===== src/rtl/uart_tx_cfg.sv =====
// Configurable UART transmitter: start bit, DATA_BITS data bits LSB first,
// optional odd/even parity and 1 or 2 stop bits, with a registered serial output.
module uart_tx_cfg #(
   parameter int unsigned CLKS_PER_BIT = 16,
   parameter int unsigned DATA_BITS    = 8,
   parameter int unsigned PARITY       = 0,
   parameter int unsigned STOP_BITS    = 1
) (
   input  logic                 clk,
   input  logic                 reset,
   input  logic                 tx_valid,
   input  logic [DATA_BITS-1:0] tx_data,
   output logic                 tx_ready,
   output logic                 tx,
   output logic                 busy,
   output logic                 done
);

   localparam int unsigned BAUD_W = $clog2(CLKS_PER_BIT);
   localparam int unsigned BIT_W  = $clog2(DATA_BITS);

   localparam logic [BAUD_W-1:0] BAUD_LAST = BAUD_W'(CLKS_PER_BIT - 1);
   localparam logic [BIT_W-1:0]  BIT_LAST  = BIT_W'(DATA_BITS - 1);
   localparam logic              STOP_LAST = (STOP_BITS == 2);
   // Out-of-range PARITY values fall back to no parity.
   localparam bit                PAR_EN    = (PARITY == 1) || (PARITY == 2);
   localparam bit                PAR_ODD   = (PARITY == 1);

   localparam logic [2:0] ST_IDLE  = 3'd0;
   localparam logic [2:0] ST_START = 3'd1;
   localparam logic [2:0] ST_DATA  = 3'd2;
   localparam logic [2:0] ST_PAR   = 3'd3;
   localparam logic [2:0] ST_STOP  = 3'd4;

   logic [2:0]           r_state;
   logic [2:0]           w_state_d;
   logic [BAUD_W-1:0]    r_baud;
   logic [BAUD_W-1:0]    w_baud_d;
   logic [BIT_W-1:0]     r_bit;
   logic [BIT_W-1:0]     w_bit_d;
   logic                 r_stop;
   logic                 w_stop_d;
   logic [DATA_BITS-1:0] r_shift;
   logic [DATA_BITS-1:0] w_shift_d;
   logic                 r_par;
   logic                 w_par_d;
   logic                 r_tx;
   logic                 w_tx_d;
   logic                 w_baud_end;
   logic                 w_par_calc;

   assign w_baud_end = (r_baud == BAUD_LAST);
   assign w_par_calc = PAR_ODD ? ~^tx_data : ^tx_data;

   always_comb begin
      w_state_d = r_state;
      w_baud_d  = r_baud + 1'b1;
      w_bit_d   = r_bit;
      w_stop_d  = r_stop;
      w_shift_d = r_shift;
      w_par_d   = r_par;
      w_tx_d    = r_tx;

      case (r_state)
         ST_IDLE: begin
            w_baud_d = '0;
            w_bit_d  = '0;
            w_stop_d = 1'b0;
            w_tx_d   = 1'b1;
            if (tx_valid) begin
               w_shift_d = tx_data;
               w_par_d   = w_par_calc;
               w_state_d = ST_START;
               w_tx_d    = 1'b0;
            end
         end

         ST_START: begin
            if (w_baud_end) begin
               w_baud_d  = '0;
               w_state_d = ST_DATA;
               w_tx_d    = r_shift[0];
            end
         end

         ST_DATA: begin
            if (w_baud_end) begin
               w_baud_d = '0;
               if (r_bit == BIT_LAST) begin
                  w_bit_d = '0;
                  if (PAR_EN) begin
                     w_state_d = ST_PAR;
                     w_tx_d    = r_par;
                  end else begin
                     w_state_d = ST_STOP;
                     w_tx_d    = 1'b1;
                  end
               end else begin
                  // Next bit is pre-loaded so tx switches on the bit boundary edge.
                  w_bit_d   = r_bit + 1'b1;
                  w_shift_d = r_shift >> 1;
                  w_tx_d    = r_shift[1];
               end
            end
         end

         ST_PAR: begin
            if (w_baud_end) begin
               w_baud_d  = '0;
               w_state_d = ST_STOP;
               w_tx_d    = 1'b1;
            end
         end

         ST_STOP: begin
            w_tx_d = 1'b1;
            if (w_baud_end) begin
               w_baud_d = '0;
               if (r_stop == STOP_LAST) begin
                  w_stop_d  = 1'b0;
                  w_state_d = ST_IDLE;
               end else begin
                  w_stop_d = r_stop + 1'b1;
               end
            end
         end

         default: begin
            w_state_d = ST_IDLE;
            w_baud_d  = '0;
            w_bit_d   = '0;
            w_stop_d  = 1'b0;
            w_tx_d    = 1'b1;
         end
      endcase
   end

   always_ff @(posedge clk or negedge reset) begin
      if (!reset) begin
         r_state <= ST_IDLE;
         r_baud  <= '0;
         r_bit   <= '0;
         r_stop  <= 1'b0;
         r_shift <= '0;
         r_par   <= 1'b0;
         r_tx    <= 1'b1;
      end else begin
         r_state <= w_state_d;
         r_baud  <= w_baud_d;
         r_bit   <= w_bit_d;
         r_stop  <= w_stop_d;
         r_shift <= w_shift_d;
         r_par   <= w_par_d;
         r_tx    <= w_tx_d;
      end
   end

   assign tx       = r_tx;
   assign tx_ready = (r_state == ST_IDLE);
   assign busy     = ~tx_ready;
   assign done     = (r_state == ST_STOP) && w_baud_end && (r_stop == STOP_LAST);

endmodule

===== config.mk =====
export PLATFORM = ihp-sg13g2
export DESIGN_NAME = uart_tx_cfg
export DESIGN_NICKNAME = d
export VERILOG_FILES = /design/src/rtl/uart_tx_cfg.sv
export SDC_FILE = /design/constraint.sdc
export NUM_CORES = 1
export LEC_CHECK = 0
export BUFFER_PORTS_ARGS = -buffer_cell sg13g2_buf_2
export CORE_AREA = 17 17 101 84
export DETAILED_ROUTE_END_ITERATION = 8
export DIE_AREA = 0 0 118 101
export SYNTH_ARGS = -nofsm -noshare
export SYNTH_HDL_FRONTEND = slang
export SYNTH_SLANG_ARGS = --single-unit

===== constraint.sdc =====
create_clock -name clk -period 1.3 [get_ports clk]
set_input_delay 0.26 -clock clk [delete_from_list [all_inputs] [get_ports clk]]
set_output_delay 0.26 -clock clk [all_outputs]
set_load 0.02 [all_outputs]

==> impl_metrics.tcl, run 1 <==
set metrics [dict create \
    outcome "completed" \
    fin_skew_ns 0.00876 \
    path_buf_inv 1 \
    nFillCells 349 \
    final_cell_area_mm2 0.00204 \
    ant_nets 0 \
    cpMostUsedCell "and2_1" \
    ys_ff_latch 19 \
    cts_tree "done" \
    via_per_inst 6.03 \
    dp_hpwl_mm 2.16 \
    worstPathCellList "nor2_1, and2_1, and2_1, buf_2" \
    hp-class "primary input to register" \
    layout-drive-gt1-share_pct 19.5 \
    drv_slew 0 \
    cts.sinks 19 \
    cts_root_buf "buf_4" \
    setup_viol_count_final 0 \
    placementRows 17 \
    tap_cells 0 \
    finalCritPeriodShare_pct 93.4 \
    slew_headroom_pct 90.6 \
    syn_avg_cell_area_um2 18.5 \
    io_pins 15 \
    cp_top_family "simple AND/OR/NAND/NOR gates" \
    htreeDepth 2 \
    pre_cts_ws_ns 0.0927 \
    cpPeakStageDelay_ns 0.24 \
    antenna_found_initial 0 \
    port_buffers 14 \
    dr.pass1.iters 4 \
    cp_slowest_cell "dfrbpq_1" \
    die_h_um 101 \
    cp.arrival_ns 0.95 \
    place_area_mm2 0.00196 \
    cts_buffer_depth 2 \
    power_density_mw_per_mm2 973 \
    grt_max_degree 9 \
    dr.max_layer_used "Metal4" \
    setup.worst_path.start "r_state[1]$_DFFE_PN0P_" \
    drt_wl_total_mm 2.87 \
    hold_slack_ns 0.245 \
    syn-instance-count 97 \
    syn_to_final_growth_pct 13.5 \
    vdd_ir_drop_max_mv 5.21 \
    tns_ns 0 \
    num_vias 742 \
    fmax_mhz 823 \
    drt-metal2-wl_mm 1.56 \
    grt_pass1_wl_mm 4.70 \
    total_power_mw 1.99 \
    rsz0062_at_grt "false" \
    hold_path.startpoint "tx_data[7]" \
    cp-end-kind "output pin" \
    wl_per_cell_um 23.3 \
    mostFrequentLayoutCells "19 x dfrbpq_1, 15 x buf_2, 14 x mux2_1" \
    wl_metal4_um 74 \
    hold_viol_final 0 \
    fin_cells 123 \
    synthFlopType "dfrbpq_1" \
    r2r_start "r_baud[0]$_DFF_PN0_" \
    leakagePower_nw 215 \
    yosysUniqueCellTypes 27 \
    drtIter0Drc 79 \
    die-width_um 118 \
    die_area_mm2 0.0119 \
    nNetsFinal 135 \
    cp_max_fo 7 \
    grt.overflow.total 0 \
    worstPathRequired_ns 1.04 \
    cts_hold_buffers 0 \
    post-route-min-period_ns 1.21 \
    setup_ws_ns 0.0855 \
    wl_metal3_mm 1.23 \
    startpoint_type "register" \
    drv_cap 0 \
    cts_inserted_buffers 5 \
    yosysWarnings 1 \
    diodes 0 \
    grt_usage_pct 3.59 \
    critPathKind "register to output pin" \
    final_common_cell "dfrbpq_1" \
    grt_pass1_vias 804 \
    fin_util_pct 38.0 \
    coreArea_mm2 0.00537 \
    ys_seq_area_share_pct 51.8 \
    syn-num-nets 108 \
    place_congestion 0.449 \
    start_util_pct 33.5 \
    place_inst 117 \
    tightestPinTransition_ns 0.237 \
    insertion_delay_ns 0.19 \
    synth_area_mm2 0.00180 \
    drv_fanout 0 \
    drc 0 \
    path_clk_slew_ns 0.04 \
]
## synthesized netlist by cell type, types with 2 or more instances
cell	number	area share [%]
dfrbpq_1	19	52
mux2_1	14	14
nor2_1	10	4.0
o21ai_1	10	5.0
nand2_1	6	2.4
inv_1	5	1.5
a21oi_1	4	2.0
and2_1	3	1.5
xor2_1	3	2.4
a22oi_1	2	1.2
buf_1	2	0.81
nor2b_1	2	1.0
nor3_1	2	1.0
nor4_1	2	1.2
## final timing paths
| check | cells past startpoint | to | slack [ns] |
|---|---|---|---|
| min reg2reg | 2 | tx$_DFFE_PN1P_ | 0.31 |
| min | 3 | r_shift[7]$_DFFE_PN0P_ | 0.24 |
| max in group asynchronous | 2 | r_baud[0]$_DFF_PN0_ | 0.71 |
| max reg2reg | 5 | r_shift[0]$_DFFE_PN0P_ | 0.17 |
| max | 4 | done | 0.09 |
| min in group asynchronous | 1 | r_bit[1]$_DFFE_PN0P_ | 0.28 |
## cell families after synthesis
family,after synthesis,share of synthesized area (%)
compound gates,18,9.78
xor+xnor,4,3.23
buf+inv,8,3.13
flops,19,51.8
mux,14,14.1
simple gates,34,18.0
## routing by layer
metal,vias up,global-route usage [%]
Metal4,0,0
Metal2,315,9.19
Metal5,-,0
Metal3,17,5.59
Metal1,410,-
## worst register-to-register path, delay by kind of cell (launching register included)
kind | cells | stage delay [ns]
mux | 2 | 0.29
simple gates | 2 | 0.33
flops | 1 | 0.23
buf+inv | 1 | 0.16
## final cells by class
type                    count  area [µm²]  share of cell area (%)
multi-input cells          70         811                    39.7
inverters                   5        27.2                    1.33
repair buffers             23         194                    9.51
flip-flops and latches     19         931                    45.6
clock inverters             1        5.44                   0.267
clock buffers               5        72.6                    3.56
## power by group
group / total, mW / internal (mW) / switching (mW)
combinational: 0.471 / 0.256 / 0.216
clock: 0.277 / 0.144 / 0.133
sequential: 1.24 / 1.12 / 0.122
total: 1.99 / 1.51 / 0.471
## state kept, by name (all words and copies together), names as in the netlist
register,cells
r_baud,4
r_bit,3
r_shift,8
r_state,3
tx,1
## timing repair
action                     4_1_cts  5_1_grt
resized for setup                0        1
setup buffers                    0        0
setup endpoints to repair        0        2
(Power assumes the default switching activity.)
==> run 2, diff against run 1 <==
CELL_PAD_IN_SITES_DETAIL_PLACEMENT = 2   (was unset)
CELL_PAD_IN_SITES_GLOBAL_PLACEMENT = 2   (was unset)
PLACE_DENSITY_LB_ADDON = 0.1   (was unset)
==> run 2 against run 1 <==
Against the previous run:
- fmax fell by 0.28%
- cell count is 1.6% higher
- clock power down 2%
- routed wire length rose by 20%
- sequential power about the same
- non-clock buffer count up 2
- via count is 5.0% higher
- critical path depth is the same
- critical path type unchanged
==> impl_metrics.tcl, run 2 (synthesis results as in run 1) <==
set metrics [dict create \
    cts_inserted_buffers 5 \
    seqCellArea_um2 931 \
    ant_nets 0 \
    diodes 0 \
    outcome "completed" \
    cp.arrival_ns 0.96 \
    largest_reg_flops 8 \
    slew_headroom_pct 90.7 \
    r2r_start "r_baud[2]$_DFF_PN0_" \
    cts_hold_buffers 0 \
    tightestPinTransition_ns 0.233 \
    num_vias 779 \
    cp-end-kind "output pin" \
    insertion_delay_ns 0.19 \
    nNetsFinal 137 \
    rsz0062_at_grt "false" \
    drtIter0Drc 48 \
    cts_root_buf "buf_4" \
    grt_max_degree 9 \
    port_buffers 14 \
    syn_to_final_growth_pct 14.5 \
    fin_skew_ns 0.00318 \
    regToRegEndpoint "r_shift[5]$_DFFE_PN0P_" \
    cts_tree "done" \
    path_clk_slew_ns 0.04 \
    setup.worst_path.start "r_baud[0]$_DFF_PN0_" \
    finalCritPeriodShare_pct 93.7 \
    drv_slew 0 \
    top_register "r_shift" \
    place_congestion 0.453 \
    setup_viol_count_final 0 \
    via_per_inst 6.23 \
    grt.overflow.total 0 \
    tns_ns 0 \
    wl_per_cell_um 27.7 \
    die_area_mm2 0.0119 \
    dp_hpwl_mm 2.70 \
    io_pins 15 \
    die-width_um 118 \
    drc 0 \
    grt_pass1_vias 886 \
    reg2reg_setup_slack_ns 0.17 \
    startpoint_type "register" \
    fin_util_pct 38.4 \
    die_h_um 101 \
    mostFrequentLayoutCells "19 x dfrbpq_1, 15 x buf_2, 14 x mux2_1" \
    htreeDepth 2 \
    cts.sinks 19 \
    drv_cap 0 \
    place_area_mm2 0.00198 \
    hp-class "primary input to register" \
    post-route-min-period_ns 1.22 \
    cts_setup_buffers 0 \
    cts_buffer_depth 2 \
    setup.worst_path.end "done" \
    power_density_mw_per_mm2 983 \
    cts_resized 0 \
    fmax_mhz 821 \
    tap_cells 0 \
    holdPathStages 3 \
    dr.pass1.iters 4 \
    coreArea_mm2 0.00537 \
    leakagePower_nw 211 \
    largestRegisters "r_shift: 8 flops, r_baud: 4 flops" \
    multi_input_area_um2 815 \
    final_cell_area_mm2 0.00206 \
    drv_fanout 0 \
    hold_viol_final 0 \
    grt_pass1_wl_mm 5.64 \
    critPathKind "register to output pin" \
    worstPathRequired_ns 1.04 \
    vdd_ir_drop_max_mv 5.84 \
    nFillCells 370 \
    start_util_pct 33.5 \
    layout-drive-gt1-share_pct 20.0 \
    placementRows 17 \
    rr_worst_depth 5 \
    final_common_cell "dfrbpq_1" \
    cp_max_fo 6 \
    antenna_found_initial 0 \
    drt_wl_total_mm 3.46 \
    grt_usage_pct 4.39 \
]
## run 2: changes by cell type in the layout (fill, tap and decap cells not counted), sizes merged
cell,before,now
buf,28,30
## run 2: worst max-delay path: stages, from the launching register on
cell and delay, ns:
dfrbpq_1 0.19, buf_1 0.12, and4_1 0.25, and2_1 0.11, buf_2 0.10
## run 2: how the worst min path moves through the flow
stage | from | end | slack [ns]
2_1_floorplan | r_shift[7]$_DFFE_PN0P_ | r_shift[7]$_DFFE_PN0P_ | 0.28
3_3_place_gp | r_state[2]$_DFFE_PN0P_ | tx$_DFFE_PN1P_ | 0.29
3_5_place_dp | tx$_DFFE_PN1P_ | tx$_DFFE_PN1P_ | 0.30
4_1_cts | tx_data[7] | r_shift[7]$_DFFE_PN0P_ | 0.24
5_1_grt | tx_data[7] | r_shift[7]$_DFFE_PN0P_ | 0.24
6_report | tx_data[7] | r_shift[7]$_DFFE_PN0P_ | 0.24
## run 2: through the flow
stage | setup slack (ns) | instances | hold WS (ns) | total power [mW]
5_1_grt | 0.0165 | 125 | 0.239 | 2.15
6_report | 0.0821 | 125 | 0.243 | 2.02
3_3_place_gp | 0.121 | 119 | 0.292 | 1.73
4_1_cts | 0.0303 | 125 | 0.242 | 2.04
2_1_floorplan | 0.0900 | 97 | 0.276 | 1.58
3_5_place_dp | 0.0759 | 119 | 0.298 | 1.76
## run 2: layout make-up
class | instances | share of cell area (%)
repair buffers | 25 | 10.1
clock inverters | 1 | 0.264
flip-flops and latches | 19 | 45.2
inverters | 5 | 1.32
multi-input cells | 70 | 39.6
clock buffers | 5 | 3.52
## run 2: layer usage
metal	track usage, %	wire [µm]	up-vias
Metal5	0	0	-
Metal4	0	8	0
Metal3	7.35	1540	2
Metal2	10.5	1910	361
Metal1	-	-	416
## run 2: power by group
part,total [mW],switching [mW],internal [mW]
sequential,1.24,0.126,1.12
combinational,0.510,0.248,0.262
clock,0.272,0.128,0.143
==> run 3, diff against run 2 <==
BUFFER_PORTS_ARGS = unset   (was -buffer_cell sg13g2_buf_2)
DONT_BUFFER_PORTS = 1   (was unset)
==> run 3 against run 2 <==
Against the previous run:
- largest cell class unchanged
- critical path type unchanged
- clock power is essentially flat
- total power shrank 3.1%
- global-route usage shrank 0.24 points
- setup slack improved by 0.047 ns
- hold slack lost 0.073 ns
- non-clock buffer count decreased by 17
- sequential share of layout area rose by 3.5 points
- register-to-register slack got worse by 0.02 ns
- count of clock-buffer cells in the layout did not move
- final area shrank 7.2%
- combinational power fell by 14%
- die area stayed put
==> impl_metrics.tcl, run 3 (synthesis results as in run 1) <==
set metrics [dict create \
    nFillCells 368 \
    ant_nets 0 \
    nNetsFinal 120 \
    tightestPinTransition_ns 0.206 \
    drc 0 \
    antenna_found_initial 0 \
    grt.overflow.total 0 \
    cts_root_buf "buf_4" \
    port_buffers 0 \
    start_util_pct 33.5 \
    place_congestion 0.448 \
    multi_input_area_um2 813 \
    die_area_mm2 0.0119 \
    coreArea_mm2 0.00537 \
    fmax_mhz 854 \
    drv_fanout 0 \
    drtIter0Drc 31 \
    die_h_um 101 \
    placementRows 17 \
    via_per_inst 6.44 \
    startpoint_type "register" \
    cts_tree "done" \
    cts_buffer_depth 2 \
    rsz0062_at_grt "false" \
    top_register "r_shift" \
    reg2reg_setup_slack_ns 0.15 \
    hold_viol_final 0 \
    cp_max_fo 7 \
    drt_wl_total_mm 3.15 \
    htreeDepth 2 \
    grt_pass1_wl_mm 5.37 \
    mostFrequentLayoutCells "19 x dfrbpq_1, 14 x mux2_1, 10 x nor2_1, 10 x o21ai_1" \
    drv_slew 0 \
    tns_ns 0 \
    setup_ws_ns 0.130 \
    dp_hpwl_mm 2.41 \
    drv_cap 0 \
    largestRegisters "r_shift: 8 flops, r_baud: 4 flops" \
    layout-drive-gt1-share_pct 11.1 \
    dr.pass1.iters 3 \
    largest_reg_flops 8 \
    tap_cells 0 \
    syn_to_final_growth_pct 6.26 \
    cp-end-kind "output pin" \
    grt_max_degree 20 \
    pre_cts_ws_ns 0.144 \
    cts_setup_buffers 0 \
    slew_headroom_pct 91.8 \
    critPathKind "register to output pin" \
    cts_inserted_buffers 5 \
    cts.sinks 19 \
    final_common_cell "dfrbpq_1" \
    fin_skew_ns 0.00295 \
    power_density_mw_per_mm2 1030 \
    die-width_um 118 \
    grt_pass1_vias 835 \
    io_pins 15 \
    wl_per_cell_um 29.2 \
    post-route-min-period_ns 1.17 \
    leakagePower_nw 220 \
    insertion_delay_ns 0.18 \
    outcome "completed" \
    grt_usage_pct 4.15 \
    setup_viol_count_final 0 \
    seqCellArea_um2 931 \
    vdd_ir_drop_max_mv 4.96 \
    cp.arrival_ns 0.91 \
    path_clk_slew_ns 0.04 \
    diodes 0 \
    finalCritPeriodShare_pct 90.0 \
    num_vias 695 \
    worstPathRequired_ns 1.04 \
    hp-class "primary input to async pin" \
]
run 3: changes by cell type in the layout (fill, tap and decap cells not counted):
cell    change
and2_2      +1
buf_1       -4
and2_1      -1
nor2_2      -1
buf_2      -13
nor2_1      +1
run 3: layout make-up:
type	count	share of cell area (%)
sequential	19	48.7
multi-input combinational	70	42.5
clock buffer	5	3.80
timing repair buffer	8	3.23
inverter	5	1.42
clock inverter	1	0.285
run 3: worst paths after layout:
| kind | startpoint | endpoint | cells after the start |
|---|---|---|---|
| worst min-delay path | reset | r_baud[0]$_DFF_PN0_ | 0 |
| worst max-delay path | r_state[1]$_DFFE_PN0P_ | done | 3 |
| worst min register to register | r_shift[7]$_DFFE_PN0P_ | r_shift[7]$_DFFE_PN0P_ | 2 |
| worst max register to register | r_baud[0]$_DFF_PN0_ | r_shift[0]$_DFFE_PN0P_ | 5 |
| min in group clk | tx_data[7] | r_shift[7]$_DFFE_PN0P_ | 2 |
| max in group asynchronous | reset | r_shift[0]$_DFFE_PN0P_ | 0 |
run 3: layer usage:
layer   vias up  GRT usage (%)  wire length, µm
Metal5        -              0                0
Metal4        0              0                4
Metal3        2           7.09             1460
Metal2      314           9.81             1680
Metal1      379              -                -
run 3: worst max-delay path: stages, from the launching register on:
cell      delay (ns)
dfrbpq_1        0.25
nor2_1          0.15
and2_2          0.18
and2_1          0.16
run 3: timing repair:
item	CTS	global route
resized for setup	0	1
hold buffers	0	0
endpoints found under the hold margin	0	0
endpoints found under the setup margin	0	1
run 3: power by group:
part / total [mW] / switching (mW) / internal [mW]
combinational: 0.440 / 0.208 / 0.232
sequential: 1.25 / 0.131 / 1.12
clock: 0.274 / 0.130 / 0.144
run 3: metrics by stage:
stage | util [%] | total power, mW | cells | hold WS, ns | cell area, µm²
floorplan | - | 1.58 | 97 | 0.276 | 1800
global placement | 34.1 | 1.70 | 102 | 0.305 | 1830
detailed placement | 34.1 | 1.70 | 102 | 0.301 | 1830
CTS | 35.6 | 1.99 | 108 | 0.167 | 1910
global route | 35.6 | 2.10 | 108 | 0.159 | 1910
finish | 35.6 | 1.96 | 108 | 0.171 | 1910
